==> config.mk <==
export PLATFORM = ihp-sg13g2
export DESIGN_NAME = axi4s_pkt_arbiter
export DESIGN_NICKNAME = d
export VERILOG_FILES = /design/src/rtl/axi4s_pkg.sv /design/src/rtl/rr_pick.sv /design/src/rtl/axi4s_pkt_arbiter.sv
export SDC_FILE = /design/constraint.sdc
export NUM_CORES = 1
export LEC_CHECK = 0
export BUFFER_PORTS_ARGS = -buffer_cell sg13g2_buf_2
export CAP_MARGIN = 20
export CORE_ASPECT_RATIO = 0.9
export CORE_MARGIN = 20
export CORE_UTILIZATION = 41
export CTS_CLUSTER_DIAMETER = 200
export DETAILED_ROUTE_END_ITERATION = 7
export PLACE_DENSITY = 0.79
export SYNTH_ARGS = -nofsm -noshare
export SYNTH_HDL_FRONTEND = slang
export SYNTH_HIERARCHICAL = 1
export SYNTH_SLANG_ARGS = --single-unit
==> constraint.sdc <==
create_clock -name clk -period 1.45 [get_ports clk]
set_clock_uncertainty 0.2 [all_clocks]
set_input_delay 0.145 -clock clk [delete_from_list [all_inputs] [get_ports clk]]
set_output_delay 0.145 -clock clk [all_outputs]
set_load 0.02 [all_outputs]
==> src/rtl/axi4s_pkg.sv <==
// Shared AXI4-Stream definitions for the switch ingress/egress blocks:
// sideband widths, arbiter state encoding and the registered beat payload.
package axi4s_pkg;

    localparam int AXI4S_DATA_W = 8;
    localparam int AXI4S_ID_W   = 4;
    localparam int AXI4S_DEST_W = 4;

    typedef enum logic {
        ARB_IDLE,
        ARB_LOCKED
    } arb_state_e;

    typedef struct packed {
        logic [AXI4S_DATA_W-1:0] data;
        logic                    strb;
        logic                    keep;
        logic                    last;
        logic [AXI4S_DEST_W-1:0] dest;
        logic                    user;
    } axi4s_beat_t;

endpackage

==> src/rtl/rr_pick.sv <==
// Combinational round-robin search: returns the first requester after ptr_i,
// wrapping modulo N_PORTS, so ptr_i itself has the lowest priority.
module rr_pick #(
    parameter int N_PORTS = 4,
    parameter int IDX_W   = $clog2(N_PORTS)
) (
    input  logic [N_PORTS-1:0] req_i,
    input  logic [IDX_W-1:0]   ptr_i,
    output logic               found_o,
    output logic [IDX_W-1:0]   idx_o
);

    always_comb begin
        logic [IDX_W-1:0] cand;
        found_o = 1'b0;
        idx_o   = '0;
        cand    = '0;
        for (int k = 1; k <= N_PORTS; k++) begin
            cand = IDX_W'((int'(ptr_i) + k) % N_PORTS);
            if (!found_o && req_i[cand]) begin
                found_o = 1'b1;
                idx_o   = cand;
            end
        end
    end

endmodule

==> src/rtl/axi4s_pkt_arbiter.sv <==
// N-input to 1-output AXI4-Stream packet arbiter: one input owns the output
// from its first beat through tlast, with round-robin between packets.
module axi4s_pkt_arbiter
    import axi4s_pkg::*;
#(
    parameter int N_PORTS = 4,
    parameter int IDX_W   = $clog2(N_PORTS)
) (
    input  logic                 clk,
    input  logic                 rst,
    input  logic [N_PORTS-1:0]   s_tvalid,
    output logic [N_PORTS-1:0]   s_tready,
    input  logic [8*N_PORTS-1:0] s_tdata,
    input  logic [N_PORTS-1:0]   s_tstrb,
    input  logic [N_PORTS-1:0]   s_tkeep,
    input  logic [N_PORTS-1:0]   s_tlast,
    input  logic [4*N_PORTS-1:0] s_tdest,
    input  logic [N_PORTS-1:0]   s_tuser,
    output logic                 m_tvalid,
    input  logic                 m_tready,
    output logic [7:0]           m_tdata,
    output logic                 m_tstrb,
    output logic                 m_tkeep,
    output logic                 m_tlast,
    output logic [3:0]           m_tid,
    output logic [3:0]           m_tdest,
    output logic                 m_tuser
);

    arb_state_e              state_q;
    logic [IDX_W-1:0]        grant_q;
    logic [IDX_W-1:0]        rr_ptr_q;
    axi4s_beat_t             out_q;
    logic                    m_tvalid_q;
    logic [AXI4S_ID_W-1:0]   m_tid_q;

    logic                    pick_found;
    logic [IDX_W-1:0]        pick_idx;
    axi4s_beat_t             sel_beat;
    logic                    out_free;
    logic                    accept;

    rr_pick #(
        .N_PORTS(N_PORTS),
        .IDX_W  (IDX_W)
    ) u_pick (
        .req_i  (s_tvalid),
        .ptr_i  (rr_ptr_q),
        .found_o(pick_found),
        .idx_o  (pick_idx)
    );

    always_comb begin
        sel_beat = '0;
        for (int i = 0; i < N_PORTS; i++) begin
            if (grant_q == IDX_W'(i)) begin
                sel_beat.data = s_tdata[i*8 +: 8];
                sel_beat.strb = s_tstrb[i];
                sel_beat.keep = s_tkeep[i];
                sel_beat.last = s_tlast[i];
                sel_beat.dest = s_tdest[i*4 +: 4];
                sel_beat.user = s_tuser[i];
            end
        end
    end

    // A beat transfers on any side exactly when valid and ready are both high on a
    // rising edge; the output register can take a new beat when it is empty or
    // draining in the same cycle, so only the granted input ever sees ready.
    assign out_free = !m_tvalid_q || m_tready;

    always_comb begin
        s_tready = '0;
        if (state_q == ARB_LOCKED) begin
            for (int i = 0; i < N_PORTS; i++) begin
                s_tready[i] = (grant_q == IDX_W'(i)) && out_free;
            end
        end
    end

    assign accept = |(s_tvalid & s_tready);

    always_ff @(posedge clk or posedge rst) begin
        if (rst) begin
            state_q    <= ARB_IDLE;
            grant_q    <= '0;
            rr_ptr_q   <= IDX_W'(N_PORTS - 1);
            out_q      <= '0;
            m_tvalid_q <= 1'b0;
            m_tid_q    <= '0;
        end else begin
            if (accept) begin
                out_q      <= sel_beat;
                m_tvalid_q <= 1'b1;
                m_tid_q    <= AXI4S_ID_W'(grant_q);
            end else if (m_tready) begin
                m_tvalid_q <= 1'b0;
            end

            case (state_q)
                ARB_IDLE: begin
                    if (pick_found) begin
                        grant_q <= pick_idx;
                        state_q <= ARB_LOCKED;
                    end
                end
                ARB_LOCKED: begin
                    // Grant is released only by an accepted tlast beat.
                    if (accept && sel_beat.last) begin
                        rr_ptr_q <= grant_q;
                        state_q  <= ARB_IDLE;
                    end
                end
                default: state_q <= ARB_IDLE;
            endcase
        end
    end

    assign m_tvalid = m_tvalid_q;
    assign m_tdata  = out_q.data;
    assign m_tstrb  = out_q.strb;
    assign m_tkeep  = out_q.keep;
    assign m_tlast  = out_q.last;
    assign m_tid    = m_tid_q;
    assign m_tdest  = out_q.dest;
    assign m_tuser  = out_q.user;

endmodule

# Yosys cells after proc, flatten, opt, wreduce, memory -nomap -nowiden
# Cells that the tools add are included.
word_totals:
  register_bits: 24
  latch_bits: 0
  ramBits: 0
  romBits: 0
  in_bits: 71
  out_inout_bits: 25
  wordCells: 68
  mem_count: 0
classes:
  add_sub_neg: 4
  multipliers: 0
  div: 0
  order_cmp: 4
  eq_ne: 3
  n_shift: 0
  mux: 26
  n_bitwise: 2
  n_reduce_logical: 18
op_table:
  columns: ["op", "n"]
  rows:
  - ["$mux 16", 4]
  - ["$lt 2x3->1 const B", 4]
  - ["$mux 1", 12]
  - ["$bmux 1 s2", 4]
  - ["$logic_and 1x1->1", 8]
  - ["$mux 2", 4]
  - ["$add 2x1->2 const B", 2]
  - ["$add 2x2->2 const B", 2]
  - ["$and 4x4->4", 1]
  - ["$eq 2x2->1 const B", 2]
  - ["$logic_not 1->1", 4]
  - ["$mux 4", 1]
  - ["$reduce_and 2->1", 2]
  - ["$reduce_or 4->1", 1]
  - ["$eq 2x1->1 const B", 1]
  - ["$logic_not 2->1", 1]
  - ["$pmux 1 s2", 1]
  - ["$reduce_bool 2->1", 1]
  - ["$logic_or 1x1->1", 1]
  - ["$not 1->1", 1]

# Depth between registers and ports, before layout
# Gate-level depths: netlist of the first run.
depth:
  depth_word: 15
  ltp_mapped: 7

# Cells and area by module
# Netlist of the first run, hierarchy kept.
by_module_without_submodules:
  columns: ["mod", "n_inst", "cells_per_inst", "area_per_inst_um2", "seq_area_each_um2"]
  rows:
  - ["axi4s_pkt_arbiter", 1, 99, 2511.1, 1175.7]
  - ["rr_pick", 1, 15, 148.7, 0.0]

# Least setup slack after synthesis of the first run
# No wires, ideal clock.
synth_timing:
  path_kind: "register to output"
  start: "register grant_q[1]"
  end: "output port s_tready[2]"
  t_arrival_ns: 0.889
  required_ns: 1.105
  setup_slack_ns: 0.216
  stages_incl_launch_ff: 5
  cell_sequence: "dfrbpq_1 > buf_2 > buf_2 > inv_1 > nor3_1"
synth_between:
  elab_chain_cells: 3
synth_rtl:
  columns: ["element", "line", "rtl"]
  rows:
  - ["from (decl)", "axi4s_pkt_arbiter.sv:31", "logic [IDX_W-1:0] grant_q;"]
  - ["from (signal assigned)", "axi4s_pkt_arbiter.sv:103", "grant_q <= pick_idx;"]
  - ["$eq 2x2->1", "axi4s_pkt_arbiter.sv:76", "s_tready[i] = (grant_q == IDX_W'(i)) && out_free;"]
  - ["$logic_and 1x1->1", "axi4s_pkt_arbiter.sv:76", null]
  - ["$mux 4", "axi4s_pkt_arbiter.sv:74", "if (state_q == ARB_LOCKED) begin"]
  - ["to (decl)", "axi4s_pkt_arbiter.sv:12", "output logic [N_PORTS-1:0] s_tready,"]
# Every way passes these cells.

# Worst setup path after layout of the first run
layout_timing:
  start: "register grant_q[0]"
  end: "register out_q (netlist bit m_tdest[3])"
layout_between:
  elab_chain_cells: 5
  elab_cells_between_ends: 15
layout_rtl:
  columns: ["element", "line", "rtl"]
  rows:
  - ["$eq 2x1->1, or another cell as far along", "axi4s_pkt_arbiter.sv:56, axi4s_pkt_arbiter.sv:76", null]
  - ["$logic_and 1x1->1 / $mux 16 (equally long branches)", "axi4s_pkt_arbiter.sv:76, axi4s_pkt_arbiter.sv:56", null]
  - ["$mux 4 / $mux 16 (equally long branches)", "axi4s_pkt_arbiter.sv:74, axi4s_pkt_arbiter.sv:56", null]
  - ["$and 4x4->4 / $mux 16 (equally long branches)", "axi4s_pkt_arbiter.sv:81, axi4s_pkt_arbiter.sv:56", null]
  - ["$reduce_or 4->1 / $mux 16 (equally long branches)", "axi4s_pkt_arbiter.sv:81, axi4s_pkt_arbiter.sv:56", null]
  - ["to (signal assigned)", "axi4s_pkt_arbiter.sv:93", "out_q <= sel_beat;"]
  - ["to (decl)", "axi4s_pkt_arbiter.sv:33", "axi4s_beat_t out_q;"]
# Several ways; a longest one is shown, not always the timed one.
# A chain may end at the register's enable or synchronous reset.

==> reports/metrics.cfg, run 1 <==
[status]
status=complete, no violations

[placed_design]
pre_cts_ws_ps=118
dp_hpwl_mm=5.97
numPortBuffers=93
place_congestion=0.595
dp.cells=212

[die]
core_um2=6070
rows=19
initial_core_util=0.438
die_area_um2=14500
die_h_um=116
die_w_um=125
well_tap_count=0
top_level_ports=96

[synth]
syn_avg_cell_area_um2=23.3
synthCells=114
ys_ff_latch=24
synth_area_leaders=dfrbpq_1, mux4_1, mux2_1
synth_flop_cell=dfrbpq_1
yosys.area_share.simple=0.0716
synth_commonest_cells=dfrbpq_1, mux2_1, mux4_1, inv_1, nand2_1
yosys_warnings=4
ys_types=21
synth_top_cell_by_area=dfrbpq_1
synth.cell_area_um2=2660
synth_xor_area_frac=0
synth-seq-area-share=0.442
synthMuxAreaShare=0.373
synth_top_area_frac=0.442
synth.most_common_cell=dfrbpq_1
synth_comb_area_leader=multiplexers
synth_compound_area_frac=0.0525

[sta]
setup_viol=0
drv_slew=0
fin_crit_sh=0.924
rsz0062_at_grt=no
hold_viol_final=0
min_period_ps=1340
setup_ws_ps=110
fin_tns_setup_ps=0
fanout_violations=0
timing.fmax_mhz=746
worst_slew_pin_slew_ps=235
relSlewSlack=0.906

[finish]
seqCellArea_um2=1180
final_nets=290
fillers=309
multiInputGateArea_um2=1320
syn_to_final_growth_pct=34.3
drive_gt1_frac=0.465
diodes=0
stdcell_count=217

[worst_setup_path]
worstPathMaxFanout=7
cp-start-kind=flip-flop
reg2reg_to=m_tdest[3]
r2r_cells=4
timing.reg2reg.setup_slack_ps=110
end_kind=flip-flop
path_class=flip-flop to flip-flop
cp_data_required_time_ps=1320
crit_arrival_ps=1210
r2r-start=grant_q[0]

[detailed_routing]
drt-initial-drc-count=93
antenna_left=0
dr.pass1.iters=4
routed_wl_mm=6.87
post_drt_wl_per_cell_um=31.6
viasPerCell=5.82
num_vias=1262
drc=0

[cts]
cts_buffers=5
numClockSinks=24
cts_tree=done
cts_setup_buffers=0
ctsResizeCount=0
clkLatencyLatePin_ps=180
hold_buffers=0
cts_root_buffer=buf_4
cts.clk_slew.worst_paths_ps=50
cts_buffer_depth=2
htreeDepth=2

[global_route]
grt_pass1_wl_mm=10.0
grt_pass1_vias=1314
antenna_found_initial=0
grt_use_total=0.0628
grt_max_degree=9
grt-ovfl-total=0

[min_path]
min_path_type=input pin to flip-flop
hold_depth=3
worstHoldEndpoint=m_tvalid
hold_start=m_tready

[pwr]
power.share.sequential=0.438
leakagePower_nw=183
peakVddDrop_v=0.00885
p_per_area_nw_per_um2=950
switchingPower_mw=0.969
pwr-share-comb=0.485
clockPowerShare=0.077
switching_share=0.285
cell_internal_pwr_mw=2.43

[run]
maxCapViolCount=0

## critical path, stage by stage, from the launching register on
cell,delay [ps]
dfrbpq_1,260
buf_2,190
buf_2,190
mux4_1,260
mux2_1,120
## final cells by class
cell class                      instances  area share
Inverter                                8      0.0122
Timing Repair Buffer                  106       0.264
Tie cell                                2     0.00406
Multi-Input combinational cell         72       0.370
Sequential cell                        24       0.329
Clock buffer                            5      0.0203
## flip-flops by register name, summed over array words and instances, names as in the netlist
name,count
m_tid,2
m_tdest,4
m_tdata,8
m_tvalid,1
rr_ptr_q,2
grant_q,2
m_tkeep,1
m_tstrb,1
m_tlast,1
m_tuser,1
state_q,1
## layout by cell type, fill, tap and decap left out, drive strengths merged
cell type and n:
buf 111, dfrbpq 24, mux2 19, mux4 17, inv 8, nand2 8, o21ai 7, nor3 4
nor2b 3, nand2b 3, a21oi 3, nand3 2, a22oi 2, tielo 2, and2 1, a21o 1
a221oi 1, or4 1
## cells by family (layout without fill, tap and decap cells)
logic type	count (synthesis)	count (layout)
buf+inv	17	119
other cells	1	2
compound gates	14	14
flops	24	24
simple gates	22	22
mux	36	36
## routing by layer
layer,GRT usage,wire length [um],up-vias
Metal2,0.155,3640,586
Metal5,0,0,-
Metal3,0.102,3210,6
Metal1,-,-,670
Metal4,0,9,0
## power groups by stage
stage               logic, mW  registers [mW]  clock network [mW]
global route             1.75            1.52               0.289
floorplan                1.13            1.60                   0
detailed placement       1.65            1.50                   0
CTS                      1.66            1.49               0.267
finish                   1.65            1.49               0.261
global placement         1.62            1.49                   0
## worst max path at each step
stage                             end  slack (ps)       start  depth (start not counted)
final                      m_tdest[3]         110  grant_q[0]                          4
after global routing      s_tready[3]          30  grant_q[0]                          4
after CTS                 s_tready[3]         110  grant_q[0]                          4
after detailed placement      m_tstrb         120  grant_q[0]                          4
after global placement        m_tuser         170  grant_q[0]                          4
after floorplan           s_tready[2]         220  grant_q[1]                          4
## per-stage QoR
stage | cell area, um2 | hold WS, ps | utilization | power (mW)
6_report | 3570 | 15.6 | 0.589 | 3.40
4_1_cts | 3570 | 16.6 | 0.589 | 3.42
3_5_place_dp | 3500 | 82.3 | 0.577 | 3.16
5_1_grt | 3570 | 33.0 | 0.589 | 3.55
2_1_floorplan | 2670 | 99.1 | - | 2.74
3_3_place_gp | 3500 | 77.2 | 0.577 | 3.12
No activity file was read; power rests on OpenSTA's default activity.
==> run 2, diff against run 1 <==
--- a/config.mk
+++ b/config.mk
@@ -10,6 +10,7 @@
 export CORE_ASPECT_RATIO = 0.9
 export CORE_MARGIN = 20
 export CORE_UTILIZATION = 41
+export CTS_BUF_LIST = sg13g2_buf_8
 export CTS_CLUSTER_DIAMETER = 200
 export DETAILED_ROUTE_END_ITERATION = 7
 export PLACE_DENSITY = 0.79
==> run 2 against run 1 <==
Effect of this change: design area up 1.3%; critical path type unchanged; setup slack better by 8.4 ps; clock power up 58%; critical endpoint unchanged; global-route usage up 0.083 points; critical path depth unchanged; total power up 4.5%.
==> reports/metrics.cfg, run 2 (synthesis gave the netlist of run 1 again) <==
[sta]
relSlewSlack=0.912  ; +0.00530
worst_slew_pin_slew_ps=222  ; -13.3 ps
setup_viol=0  ; unchanged
hold_viol_final=0  ; unchanged
min_period_ps=1330  ; -8.40 ps
drv_slew=0  ; unchanged
fin_tns_setup_ps=0  ; unchanged
fin_crit_sh=0.918  ; -0.00579
setup_ws_ps=119  ; +8.40 ps
rsz0062_at_grt=no
timing.fmax_mhz=751  ; +0.63%
fanout_violations=0  ; unchanged

[placed_design]
place_congestion=0.595  ; unchanged
dp.cells=212  ; unchanged
post_dp_cell_area_um2=3500  ; unchanged
pre_cts_ws_ps=118  ; unchanged
dp_hpwl_mm=5.97  ; unchanged
numPortBuffers=93  ; unchanged

[pwr]
p_per_area_nw_per_um2=981  ; +3.2%
finalPower_mw=3.55  ; +4.5%
leakagePower_nw=182  ; -0.54%
peakVddDrop_v=0.00598  ; -32%

[die]
well_tap_count=0  ; unchanged
core_um2=6070  ; unchanged
top_level_ports=96  ; unchanged
die_w_um=125  ; unchanged
die_area_um2=14500  ; unchanged
die_h_um=116  ; unchanged
rows=19  ; unchanged
initial_core_util=0.438  ; unchanged

[detailed_routing]
num_vias=1237  ; -2.0%
post_drt_wl_per_cell_um=32.0  ; +1.2%
viasPerCell=5.70  ; -2.0%
dr.pass1.iters=4  ; unchanged
drt-initial-drc-count=98  ; +5.4%
drc=0  ; unchanged
routed_wl_mm=6.95  ; +1.2%
antenna_left=0  ; unchanged

[min_path]
min_path_type=input pin to flip-flop
hold_start=m_tready

[worst_setup_path]
end_kind=flip-flop
cp_data_required_time_ps=1270  ; -50 ps
path_common_cell=buf_2
worst-path-buf-inv=2  ; unchanged
cp-start-kind=flip-flop
cp_slowest_cell=mux4_1
slowest_delay_ps=260  ; about the same
r2r-start=grant_q[0]
path_class=flip-flop to flip-flop
crit_start=grant_q[0]
crit_family=buffers and inverters
path_cells=buf_2 > buf_2 > mux4_1 > mux2_1
crit_arrival_ps=1150  ; -60 ps
worstPathMaxFanout=7  ; unchanged
timing.reg2reg.setup_slack_ps=120  ; about the same

[cts]
htreeDepth=2  ; unchanged
clkLatencyLatePin_ps=140  ; -40 ps
cts_buffers=5  ; unchanged
cts.clk_slew.worst_paths_ps=30  ; -20 ps
cts_setup_buffers=0  ; unchanged
cts_tree=done
ctsResizeCount=0  ; unchanged
cts_buffer_depth=2  ; unchanged
hold_buffers=0  ; unchanged
cts_root_buffer=buf_8
numClockSinks=24  ; unchanged

[finish]
final_nets=290  ; unchanged
syn_to_final_growth_pct=36.0
stdcell_count=217  ; unchanged
largest_reg_flops=8  ; unchanged
final_common_cell=buf_2
diodes=0  ; unchanged
drive_gt1_frac=0.465  ; unchanged
mostFrequentLayoutCells=buf_2, dfrbpq_1, mux2_1, mux4_1, buf_1
fin_area_um2=3620  ; +1.3%

[global_route]
grt-ovfl-total=0  ; unchanged
antenna_found_initial=0  ; unchanged
grt_pass1_wl_mm=10.1  ; +0.65%
grt_use_total=0.0636  ; +0.000831
grt_max_degree=9  ; unchanged
grt_pass1_vias=1313  ; -0.076%

[run]
maxCapViolCount=0  ; unchanged

[status]
status=complete, no violations

## run 2: cell types whose count changed in the layout (fill, tap and decap cells not counted)
cell   before  now
buf_4       5    0
buf_8       0    5
## run 2: worst paths after layout
path	to	cells past startpoint
min in group asynchronous	m_tdata[3]	2
worst min-delay path	m_tvalid	3
max in group asynchronous	grant_q[0]	3
worst min register to register	m_tlast	2
worst max register to register	m_tdest[3]	4
worst max-delay path	m_tdest[3]	4
## run 2: metrics by stage
stage	util	hold WS (ps)
6_report	0.596	70.5
5_1_grt	0.596	88.0
4_1_cts	0.596	62.0
3_5_place_dp	0.577	82.3
3_3_place_gp	0.577	77.2
2_1_floorplan	-	99.1
## run 2: layout make-up
class	instances	area, um2
Inverter	8	43.5
Clock buffer	5	118
Fill cell	304	2450
Multi-Input combinational cell	72	1320
Sequential cell	24	1180
Tie cell	2	14.5
Timing Repair Buffer	106	943
## run 2: layer usage
| layer | up-vias | share of wire | GRT usage | routed length, um |
|---|---|---|---|---|
| Metal1 | 667 | - | - | - |
| Metal2 | 562 | 0.53 | 0.159 | 3690 |
| Metal3 | 8 | 0.46 | 0.102 | 3230 |
| Metal4 | 0 | 0.0036 | 0 | 25 |
| Metal5 | - | 0 | 0 | 0 |
## run 2: worst reg2reg max path: stages (launching register included)
cell and delay (ps):
dfrbpq_1 250, buf_2 190, buf_2 190, mux4_1 260, mux2_1 120
## run 2: where the power goes
part           switching (mW)  internal, mW
clock network           0.157         0.254
registers               0.130          1.36
logic                   0.705         0.941
==> run 3, diff against run 2 <==
--- a/config.mk
+++ b/config.mk
@@ -14,6 +14,7 @@
 export CTS_CLUSTER_DIAMETER = 200
 export DETAILED_ROUTE_END_ITERATION = 7
 export PLACE_DENSITY = 0.79
+export RECOVER_POWER = 25
 export SYNTH_ARGS = -nofsm -noshare
 export SYNTH_HDL_FRONTEND = slang
 export SYNTH_HIERARCHICAL = 1
==> run 3 against run 2 <==
Effect of this change: sequential share of layout area rose by 0.11 points; design area is 0.35% lower; cell count is the same; utilization is 0.21 points lower; register-to-register slack hardly changed; fmax is essentially flat; die area is the same; via count decreased by 0.24%; wire length is 0.12% lower; total power shrank 0.61%; sequential cell count is the same; combinational power barely moved.
==> reports/metrics.cfg, run 3 (synthesis gave the netlist of run 1 again) <==
[sta]
rsz0062_at_grt=no
timing.fmax_mhz=751  ; about the same
drv_slew=0  ; unchanged
hold_viol_final=0  ; unchanged
min_period_ps=1330  ; -0.455 ps
fin_tns_setup_ps=0  ; unchanged
worst_slew_pin_slew_ps=223  ; +1.22 ps
fin_crit_sh=0.918  ; about the same
fanout_violations=0  ; unchanged
relSlewSlack=0.911  ; about the same
setup_viol=0  ; unchanged

[finish]
mostFrequentLayoutCells=buf_2, dfrbpq_1, mux2_1, mux4_1, buf_1
syn_to_final_growth_pct=35.5
fillers=308  ; +1.3%
drive_gt1_frac=0.433  ; -0.0323
final_common_cell=buf_2
final_nets=290  ; unchanged
diodes=0  ; unchanged
largest_reg_flops=8  ; unchanged

[global_route]
grt_max_degree=9  ; unchanged
grt_pass1_wl_mm=10.1  ; unchanged
grt_use_total=0.0636  ; unchanged
grt-ovfl-total=0  ; unchanged
grt_pass1_vias=1313  ; unchanged
antenna_found_initial=0  ; unchanged

[min_path]
min_path_type=input pin to flip-flop
hold_start=m_tready
worstHoldEndpoint=m_tvalid
hold_depth=3  ; unchanged

[die]
top_level_ports=96  ; unchanged
die_area_um2=14500  ; unchanged
rows=19  ; unchanged
die_h_um=116  ; unchanged
die_w_um=125  ; unchanged
initial_core_util=0.438  ; unchanged
well_tap_count=0  ; unchanged
core_um2=6070  ; unchanged

[worst_setup_path]
r2r-start=grant_q[0]
worstPathMaxFanout=7  ; unchanged
cp-start-kind=flip-flop
cp_data_required_time_ps=1270  ; about the same
end_kind=flip-flop
reg2reg_to=m_tdest[3]
path_class=flip-flop to flip-flop
r2r_cells=4  ; unchanged
timing.reg2reg.setup_slack_ps=120  ; about the same
crit_arrival_ps=1150  ; about the same

[cts]
cts.clk_slew.worst_paths_ps=30  ; about the same
cts_buffers=5  ; unchanged
cts_buffer_depth=2  ; unchanged
htreeDepth=2  ; unchanged
hold_buffers=0  ; unchanged
clkLatencyLatePin_ps=140  ; about the same
ctsResizeCount=0  ; unchanged
cts_root_buffer=buf_8
cts_tree=done
cts_setup_buffers=0  ; unchanged
numClockSinks=24  ; unchanged

[detailed_routing]
antenna_left=0  ; unchanged
routed_wl_mm=6.94  ; -0.12%
post_drt_wl_per_cell_um=32.0  ; -0.12%
viasPerCell=5.69  ; -0.24%
num_vias=1234  ; -0.24%
drt-initial-drc-count=92  ; -6.1%
drc=0  ; unchanged
dr.pass1.iters=4  ; unchanged

[pwr]
leakagePower_nw=181  ; -0.28%
finalPower_mw=3.53  ; -0.61%
peakVddDrop_v=0.00598  ; about the same
p_per_area_nw_per_um2=978  ; -0.26%

[placed_design]
numPortBuffers=93  ; unchanged
place_congestion=0.595  ; unchanged
dp_hpwl_mm=5.97  ; unchanged

[status]
status=complete, no violations

[run]
maxCapViolCount=0  ; unchanged

## run 3: changes by cell type in the layout (fill, tap and decap cells not counted)
cell,previous run,this run
buf_1,10,17
buf_2,96,89
## run 3: worst max-delay path by stage
stage	start	end	cells past startpoint
3_3_place_gp	grant_q[0]	m_tuser	4
2_1_floorplan	grant_q[1]	s_tready[2]	4
3_5_place_dp	grant_q[0]	m_tstrb	4
6_report	grant_q[0]	m_tdest[3]	4
4_1_cts	grant_q[0]	m_tdest[3]	4
5_1_grt	grant_q[0]	m_tstrb	4
## run 3: worst max-delay path: stages, from the launching register on
cell and delay [ps]:
dfrbpq_1 250, buf_2 190, buf_2 190, mux4_1 260, mux2_1 120
## run 3: power by group
group / internal (mW) / total [mW] / switching (mW)
Combinational: 0.922 / 1.63 / 0.704
Sequential: 1.36 / 1.49 / 0.128
Clock: 0.254 / 0.412 / 0.157
Total: 2.54 / 3.53 / 0.989
## run 3: routing by layer
layer	vias up	routed length [um]	GRT usage	share of wire
Metal1	667	-	-	-
Metal2	559	3680	0.159	0.53
Metal3	8	3240	0.102	0.47
Metal4	0	24	0	0.0035
Metal5	-	0	0	0
## run 3: stage by stage
step,hold WS (ps),setup slack (ps),cells,cell area (um2),util
floorplan,99.1,216,115,2670,-
global placement,77.2,173,212,3500,0.577
detailed placement,82.3,118,212,3500,0.577
CTS,62.0,119,217,3620,0.596
global route,88.0,57.6,217,3610,0.594
finish,70.5,119,217,3610,0.594
## run 3: area by class of cell
class | instances | area [um2] | share of cell area
Clock buffer | 5 | 118 | 0.0327
Inverter | 8 | 43.5 | 0.0121
Multi-Input combinational cell | 72 | 1320 | 0.367
Sequential cell | 24 | 1180 | 0.326
Tie cell | 2 | 14.5 | 0.00403
Timing Repair Buffer | 106 | 931 | 0.258
